[config.mk]
export PLATFORM = ihp-sg13g2
export DESIGN_NAME = scie_cfir_serial
export DESIGN_NICKNAME = d
export VERILOG_FILES = /design/src/rtl/scie_pkg.sv /design/src/rtl/scie_cmac.sv /design/src/rtl/scie_cfir_serial.sv
export SDC_FILE = /design/constraint.sdc
export NUM_CORES = 2
export LEC_CHECK = 0
export BUFFER_PORTS_ARGS = -buffer_cell sg13g2_buf_2
export CORE_ASPECT_RATIO = 2
export CORE_MARGIN = 20
export CORE_UTILIZATION = 40
export DETAILED_ROUTE_END_ITERATION = 16
export SYNTH_ARGS = -nofsm -noshare
export SYNTH_HDL_FRONTEND = slang
export SYNTH_SLANG_ARGS = --single-unit
[constraint.sdc]
create_clock -name clock -period 4.8 [get_ports clock]
set_clock_uncertainty 0.1 [all_clocks]
set_input_delay 1.44 -clock clock [delete_from_list [all_inputs] [get_ports clock]]
set_output_delay 1.44 -clock clock [all_outputs]
set_load 0.01 [all_outputs]
[src/rtl/scie_pkg.sv]
// Shared definitions for the SCIE complex FIR accelerator: custom opcodes,
// the complex accumulator container and the MAC sequencer state encoding.
package scie_pkg;

    localparam logic [6:0] OP_LOAD = 7'h0B;
    localparam logic [6:0] OP_PUSH = 7'h2B;
    localparam logic [6:0] OP_READ = 7'h5B;
    localparam logic [6:0] OP_CLR  = 7'h7B;

    // Widest accumulator a complex result may carry between blocks (ACC_W < CPLX_W)
    localparam int unsigned CPLX_W = 64;

    typedef struct packed {
        logic signed [CPLX_W-1:0] re;
        logic signed [CPLX_W-1:0] im;
    } cplx_t;

    typedef enum logic [1:0] {
        ST_IDLE,
        ST_MAC,
        ST_DONE
    } state_t;

endpackage

[src/rtl/scie_cmac.sv]
// LANES-wide complex multiply-accumulate: lane products are summed and
// registered, then folded into the accumulator on the following step.
// 'sum' always shows the accumulator plus any product still in the register.
module scie_cmac
    import scie_pkg::*;
#(
    parameter int unsigned LANES  = 2,
    parameter int unsigned DATA_W = 16,
    parameter int unsigned ACC_W  = 40
) (
    input  logic                         clk,
    input  logic                         rst_n,
    input  logic                         clear,
    input  logic                         en,
    input  logic [LANES-1:0][DATA_W-1:0] c_re,
    input  logic [LANES-1:0][DATA_W-1:0] c_im,
    input  logic [LANES-1:0][DATA_W-1:0] x_re,
    input  logic [LANES-1:0][DATA_W-1:0] x_im,
    output cplx_t                        sum
);

    localparam int unsigned PW = 2 * DATA_W + 1;

    logic signed [ACC_W-1:0] prod_re_d, prod_im_d;
    logic signed [ACC_W-1:0] prod_re_q, prod_im_q;
    logic signed [ACC_W-1:0] acc_re_q, acc_im_q;
    logic signed [ACC_W-1:0] tot_re, tot_im;
    logic                    prod_vld_q;

    // Complex products of all lanes, summed per component
    always_comb begin
        logic signed [PW-1:0] cr, ci, xr, xi, p_re, p_im;
        cr = '0; ci = '0; xr = '0; xi = '0; p_re = '0; p_im = '0;
        prod_re_d = '0;
        prod_im_d = '0;
        for (int unsigned l = 0; l < LANES; l++) begin
            cr   = {{(PW-DATA_W){c_re[l][DATA_W-1]}}, c_re[l]};
            ci   = {{(PW-DATA_W){c_im[l][DATA_W-1]}}, c_im[l]};
            xr   = {{(PW-DATA_W){x_re[l][DATA_W-1]}}, x_re[l]};
            xi   = {{(PW-DATA_W){x_im[l][DATA_W-1]}}, x_im[l]};
            p_re = cr * xr - ci * xi;
            p_im = cr * xi + ci * xr;
            prod_re_d = prod_re_d + {{(ACC_W-PW){p_re[PW-1]}}, p_re};
            prod_im_d = prod_im_d + {{(ACC_W-PW){p_im[PW-1]}}, p_im};
        end
    end

    // Product register and accumulator; clear starts a new computation
    always_ff @(posedge clk or negedge rst_n) begin
        if (!rst_n) begin
            prod_re_q  <= '0;
            prod_im_q  <= '0;
            acc_re_q   <= '0;
            acc_im_q   <= '0;
            prod_vld_q <= 1'b0;
        end else if (clear) begin
            acc_re_q   <= '0;
            acc_im_q   <= '0;
            prod_vld_q <= 1'b0;
        end else if (en) begin
            prod_re_q  <= prod_re_d;
            prod_im_q  <= prod_im_d;
            prod_vld_q <= 1'b1;
            acc_re_q   <= acc_re_q + (prod_vld_q ? prod_re_q : '0);
            acc_im_q   <= acc_im_q + (prod_vld_q ? prod_im_q : '0);
        end
    end

    // Running total including the last registered product
    always_comb begin
        tot_re = acc_re_q + (prod_vld_q ? prod_re_q : '0);
        tot_im = acc_im_q + (prod_vld_q ? prod_im_q : '0);
        sum.re = {{(CPLX_W-ACC_W){tot_re[ACC_W-1]}}, tot_re};
        sum.im = {{(CPLX_W-ACC_W){tot_im[ACC_W-1]}}, tot_im};
    end

endmodule

[src/rtl/scie_cfir_serial.sv]
// SCIE complex FIR accelerator: coefficient RF, per-channel sample
// histories, time-multiplexed MAC sequencer, output scaling and handshake.
module scie_cfir_serial
    import scie_pkg::*;
#(
    parameter int unsigned TAPS      = 8,
    parameter int unsigned CHANNELS  = 2,
    parameter int unsigned LANES     = 2,
    parameter int unsigned DATA_W    = 16,
    parameter int unsigned ACC_W     = 40,
    parameter int unsigned OUT_SHIFT = 0,
    parameter int unsigned SAT       = 0
) (
    input  logic                     clock,
    input  logic                     reset,
    input  logic                     io_valid,
    output logic                     io_ready,
    input  logic [31:0]              io_insn,
    input  logic signed [DATA_W-1:0] io_rs1_real,
    input  logic signed [DATA_W-1:0] io_rs1_imag,
    input  logic [31:0]              io_rs2,
    output logic                     io_rd_valid,
    output logic signed [DATA_W-1:0] io_rd_real,
    output logic signed [DATA_W-1:0] io_rd_imag
);

    localparam int unsigned STEPS  = TAPS / LANES;
    localparam int unsigned STEP_W = (STEPS > 1) ? $clog2(STEPS) : 1;
    localparam int unsigned TAP_W  = (TAPS > 1) ? $clog2(TAPS) : 1;
    localparam int unsigned CH_W   = (CHANNELS > 1) ? $clog2(CHANNELS) : 1;

    localparam logic signed [ACC_W-1:0] MAXV = {{(ACC_W-DATA_W+1){1'b0}}, {(DATA_W-1){1'b1}}};
    localparam logic signed [ACC_W-1:0] MINV = {{(ACC_W-DATA_W+1){1'b1}}, {(DATA_W-1){1'b0}}};

    logic signed [DATA_W-1:0] coef_re [TAPS];
    logic signed [DATA_W-1:0] coef_im [TAPS];
    logic signed [DATA_W-1:0] hist_re [CHANNELS][TAPS];
    logic signed [DATA_W-1:0] hist_im [CHANNELS][TAPS];
    logic signed [DATA_W-1:0] y_re    [CHANNELS];
    logic signed [DATA_W-1:0] y_im    [CHANNELS];

    state_t                   state_q, state_d;
    logic [STEP_W-1:0]        step_q;
    logic [CH_W-1:0]          ch_q;
    logic                     mac_en, mac_done;

    logic [LANES-1:0][DATA_W-1:0] lane_c_re, lane_c_im, lane_x_re, lane_x_im;
    cplx_t                    mac_sum;
    logic signed [ACC_W-1:0]  acc_re, acc_im;
    logic signed [DATA_W-1:0] y_new_re, y_new_im;
    logic                     unused_bits;

    logic [6:0]               opcode;
    logic                     accept, do_load, do_push, do_read, do_clr;
    logic [TAP_W-1:0]         tap_idx;
    logic [CH_W-1:0]          ch_idx;

    // Instruction decode; out-of-range indices fold back modulo the array size
    always_comb begin
        opcode  = io_insn[6:0];
        accept  = io_valid & io_ready;
        do_load = accept && (opcode == OP_LOAD);
        do_push = accept && (opcode == OP_PUSH);
        do_read = accept && (opcode == OP_READ);
        do_clr  = accept && (opcode == OP_CLR);
        tap_idx = TAP_W'(io_rs2 % TAPS);
        ch_idx  = CH_W'(io_rs2 % CHANNELS);
    end

    assign unused_bits = ^{io_insn[31:7], mac_sum.re[CPLX_W-1:ACC_W], mac_sum.im[CPLX_W-1:ACC_W]};

    // Sequencer state register
    always_ff @(posedge clock or negedge reset) begin
        if (!reset) state_q <= ST_IDLE;
        else        state_q <= state_d;
    end

    // Sequencer next state: one PUSH runs STEPS MAC cycles then one DONE cycle
    always_comb begin
        state_d = state_q;
        case (state_q)
            ST_IDLE: if (do_push) state_d = ST_MAC;
            ST_MAC:  if (step_q == STEP_W'(STEPS - 1)) state_d = ST_DONE;
            ST_DONE: state_d = ST_IDLE;
            default: state_d = ST_IDLE;
        endcase
    end

    // Sequencer outputs; all instructions stall while a computation is in flight
    always_comb begin
        io_ready = (state_q == ST_IDLE);
        mac_en   = (state_q == ST_MAC);
        mac_done = (state_q == ST_DONE);
    end

    // Route the current tap group of the active channel onto the MAC lanes
    always_comb begin
        logic [TAP_W-1:0] tap;
        tap = '0;
        for (int unsigned l = 0; l < LANES; l++) begin
            tap          = TAP_W'(32'(step_q) * LANES + l);
            lane_c_re[l] = coef_re[tap];
            lane_c_im[l] = coef_im[tap];
            lane_x_re[l] = hist_re[ch_q][tap];
            lane_x_im[l] = hist_im[ch_q][tap];
        end
    end

    scie_cmac #(
        .LANES  (LANES),
        .DATA_W (DATA_W),
        .ACC_W  (ACC_W)
    ) u_cmac (
        .clk   (clock),
        .rst_n (reset),
        .clear (do_push),
        .en    (mac_en),
        .c_re  (lane_c_re),
        .c_im  (lane_c_im),
        .x_re  (lane_x_re),
        .x_im  (lane_x_im),
        .sum   (mac_sum)
    );

    function automatic logic signed [DATA_W-1:0] fmt(input logic signed [ACC_W-1:0] a);
        logic signed [ACC_W-1:0] s;
        s = a >>> OUT_SHIFT;
        if (SAT != 0 && s > MAXV)      fmt = MAXV[DATA_W-1:0];
        else if (SAT != 0 && s < MINV) fmt = MINV[DATA_W-1:0];
        else                           fmt = s[DATA_W-1:0];
    endfunction

    // Scale and wrap/saturate the finished accumulator
    always_comb begin
        acc_re   = mac_sum.re[ACC_W-1:0];
        acc_im   = mac_sum.im[ACC_W-1:0];
        y_new_re = fmt(acc_re);
        y_new_im = fmt(acc_im);
    end

    // Architectural state: coefficients, histories, results and READ port
    always_ff @(posedge clock or negedge reset) begin
        if (!reset) begin
            for (int unsigned k = 0; k < TAPS; k++) begin
                coef_re[k] <= '0;
                coef_im[k] <= '0;
            end
            for (int unsigned c = 0; c < CHANNELS; c++) begin
                for (int unsigned k = 0; k < TAPS; k++) begin
                    hist_re[c][k] <= '0;
                    hist_im[c][k] <= '0;
                end
                y_re[c] <= '0;
                y_im[c] <= '0;
            end
            step_q      <= '0;
            ch_q        <= '0;
            io_rd_valid <= 1'b0;
            io_rd_real  <= '0;
            io_rd_imag  <= '0;
        end else begin
            io_rd_valid <= do_read;
            if (do_load) begin
                coef_re[tap_idx] <= io_rs1_real;
                coef_im[tap_idx] <= io_rs1_imag;
            end
            if (do_push) begin
                hist_re[ch_idx][0] <= io_rs1_real;
                hist_im[ch_idx][0] <= io_rs1_imag;
                for (int unsigned k = 1; k < TAPS; k++) begin
                    hist_re[ch_idx][k] <= hist_re[ch_idx][k-1];
                    hist_im[ch_idx][k] <= hist_im[ch_idx][k-1];
                end
                ch_q   <= ch_idx;
                step_q <= '0;
            end
            if (do_clr) begin
                for (int unsigned k = 0; k < TAPS; k++) begin
                    hist_re[ch_idx][k] <= '0;
                    hist_im[ch_idx][k] <= '0;
                end
                y_re[ch_idx] <= '0;
                y_im[ch_idx] <= '0;
            end
            if (do_read) begin
                io_rd_real <= y_re[ch_idx];
                io_rd_imag <= y_im[ch_idx];
            end
            if (mac_en) step_q <= step_q + 1'b1;
            if (mac_done) begin
                y_re[ch_q] <= y_new_re;
                y_im[ch_q] <= y_new_im;
            end
        end
    end

endmodule

==> metrics.txt <==
Routed WL 510000 um; Yosys warning count 1; startpoint types flop; DR iter-0 viols 9393; post-synthesis simple-gate area fraction 21.6%; Seq/Total Area, Yosys 27.3%; type of the most critical hold path reg -> reg; fillers 24800; Fmax 0.192 GHz; Vias 103000; wire length per cell 30.9 um; Worst VDD drop 20600 uV; Die X 498 um; Clk Latency, worst-skew pair 0.41 ns; Synth cell types 37; Routed Antenna Nets 0; die area 476000 um2; Syn Nets 12500; Mapped Cells 12400; setup ws final -0.403 ns; Final HPWL DP 434000 um; xor-xnor portion of the synthesized cell area 17.4%; vias in the first global route 90000; Net Sw Power 6.81 mW; Setup CP Type reg -> reg; number of synthesized register bits 935; global-route wire length before repair 720000 um; antenna diode count 0; worst endpoint required time 4.95 ns; clock power share 28.2%; clk sink count 935; period utilization 108%; drc violations 0; PortBufs 78; Clock Root Buffer buf_16; row count 241; failing checks setup timing; Pleak 14100 nW; n_taps 0; layout net count 16600; Min Clock Period, post-route 5.20 ns; Pint 20.6 mW; Slew Viols, Final 0; post-synthesis cell area 168000 um2; Slew @ Worst Pin 0.801 ns; combinational power share 30.4%; setup_tns -2.46 ns; fraction of layout cells with a size suffix above 1 10.2%; CTS Buf Count 159; compound-cell area share of the yosys netlist 15.7%; CTS max path bufs 4; cell mode on critical path buf_1; Worst path slowest cell dfrbpq_2; most common cell after layout, fill and taps aside buf_1; # IOs 133; Avg Inst Size Synth 13.5 um2; Vias/cell 6.22; Final GP Congestion 0.608; Final Hold Viols 0; Sequential Power Share 41.4%; largest family of logic cells by synthesized area simple AND/OR/NAND/NOR gates; Worst Path Max Fanout 8; Clk pin slew, worst setup/hold paths 0.03 ns; CTS tree done; aggregate global-route resource usage 13.2%; GRT Residual Overflow 0; multiplexer share of the synthesized area 8.55%; Setup-failing EPs final 10; RSZ-0062 raised after global routing yes; crit path DAT 5.35 ns; register-to-register setup slack -0.40 ns; critical path capture point type flop; dpl ws -0.725 ns; first-pass detailed-route iteration total 5; CTS H-tree lvls 5; most frequent cells in the layout buf_1, nand2_1, xnor2_1; CORE AREA 417000 um2; total power density per cell area 130 nW/um2; initial antenna violation count 2; Post-CTS Hold Fix Bufs 0; initial core utilization 40.3%; max-cap violation count 0; Area growth syn-to-layout 25.8%; max-fanout violation count 0; largest net degree at the start of global routing 9; Switching Share 24.8%; Die Y 956 um; Crit path largest cell delay 0.23 ns; Slew headroom 68.1%; status complete, but fails checks
-- power groups by stage --
stage	Combinational (mW)	Clock (mW)	Sequential, mW
6_report	8.34	7.74	11.4
3_5_place_dp	7.91	0	11.4
2_1_floorplan	5.46	0	11.3
4_1_cts	8.19	7.71	11.4
3_3_place_gp	7.80	0	11.4
5_1_grt	8.99	8.02	11.4
-- synth_stat cells (all sizes together) --
library cell | n | area [um2]
mux2 | 436 | 7910
nor3 | 113 | 1050
and4 | 28 | 406
or4 | 7 | 102
xor2 | 540 | 7840
o21ai | 845 | 7670
and3 | 58 | 737
nand3b | 22 | 279
nand2b | 199 | 1810
a221oi | 116 | 1680
a21o | 309 | 3920
a22oi | 298 | 3230
inv | 281 | 1540
buf | 1454 | 14300
and2 | 300 | 2720
nor2b | 136 | 1230
or3 | 57 | 724
nor2 | 597 | 4340
a21oi | 1079 | 9840
or2 | 125 | 1130
nor4 | 19 | 207
xnor2 | 1476 | 21400
nand2 | 2390 | 17400
nand4 | 121 | 1320
mux4 | 169 | 6440
nand3 | 312 | 2830
dfrbpq | 935 | 45800
-- through the flow --
stage / area, um2 / utilization (%) / instances / power (mW) / hold slack [ns]
2_1_floorplan: 168000 / - / 12400 / 16.7 / 0.161
3_3_place_gp: 198000 / 47.4 / 15900 / 19.2 / 0.171
3_5_place_dp: 198000 / 47.4 / 15900 / 19.3 / 0.175
4_1_cts: 209000 / 50.1 / 16300 / 27.3 / 0.183
5_1_grt: 211000 / 50.6 / 16500 / 28.4 / 0.184
6_report: 211000 / 50.6 / 16500 / 27.4 / 0.177
-- kinds of logic after synthesis --
kind of cell	count (synthesis)
AOI/OAI and AO/OA	2647
xor gates and xnor gates	2016
buffers and inverters	1735
DFF	935
muxes	605
and+or+nand+nor	4484
-- registers in the layout (all words and copies together) (netlist names) --
name and cells:
coef_im 128, ch_q 1, u_cmac.prod_vld_q 1, coef_re 128, io_rd_valid 1, hist_im 256
u_cmac.prod_re_q 16, step_q 2, u_cmac.acc_re_q 16, u_cmac.acc_im_q 16, io_rd_imag 16, y_re 32
state_q 2, u_cmac.prod_im_q 16, io_rd_real 16, hist_re 256, y_im 32
-- worst max-delay path, delay by kind of cell (launching register included) --
family	cells	cell delay, ns
xor+xnor	8	1.19
compound gates	7	0.74
flops	1	0.23
mux	2	0.39
simple gates	9	0.75
buf+inv	16	1.65
-- per-layer routing --
metal / vias to the layer above / routed length (um) / GRT usage (%) / part of all wire, %
Metal5: - / 760 / 0.00211 / 0.15
Metal4: 157 / 98100 / 5.39 / 19
Metal3: 6476 / 157000 / 14.5 / 31
Metal2: 45600 / 254000 / 35.8 / 50
Metal1: 50300 / - / - / -
-- cell type report --
cell class              instances  area (um2)  area share (%)
multi-input cells            9752      107000            50.6
repair buffers               5331       49200            23.3
flip-flops and latches        935       45800            21.7
clock buffers                 170        7690            3.64
inverters                     281        1540           0.731
clock inverters                 2        18.1         0.00859
-- worst paths after layout --
check,startpoint,end,depth (start not counted)
setup / recovery,ch_q$_DFFE_PN0P_,u_cmac.prod_re_q[15]$_DFFE_PN0P_,42
hold / removal,io_rd_imag[6]$_DFFE_PN0P_,io_rd_imag[6]$_DFFE_PN0P_,2
setup reg to reg,ch_q$_DFFE_PN0P_,u_cmac.prod_re_q[15]$_DFFE_PN0P_,42
hold reg to reg,io_rd_imag[6]$_DFFE_PN0P_,io_rd_imag[6]$_DFFE_PN0P_,2
max in group asynchronous,reset,hist_re[168]$_DFF_PN0_,6
min in group asynchronous,reset,coef_im[23]$_DFFE_PN0P_,2
-- repair_timing --
| item | CTS | global route |
|---|---|---|
| cloned | 0 | 0 |
| setup buffers | 284 | 142 |
| gates resized for setup | 243 | 180 |
| pin swaps | 333 | 346 |
| setup endpoints to repair | 13 | 14 |
Note: power is estimated with default switching activity, not from simulation.
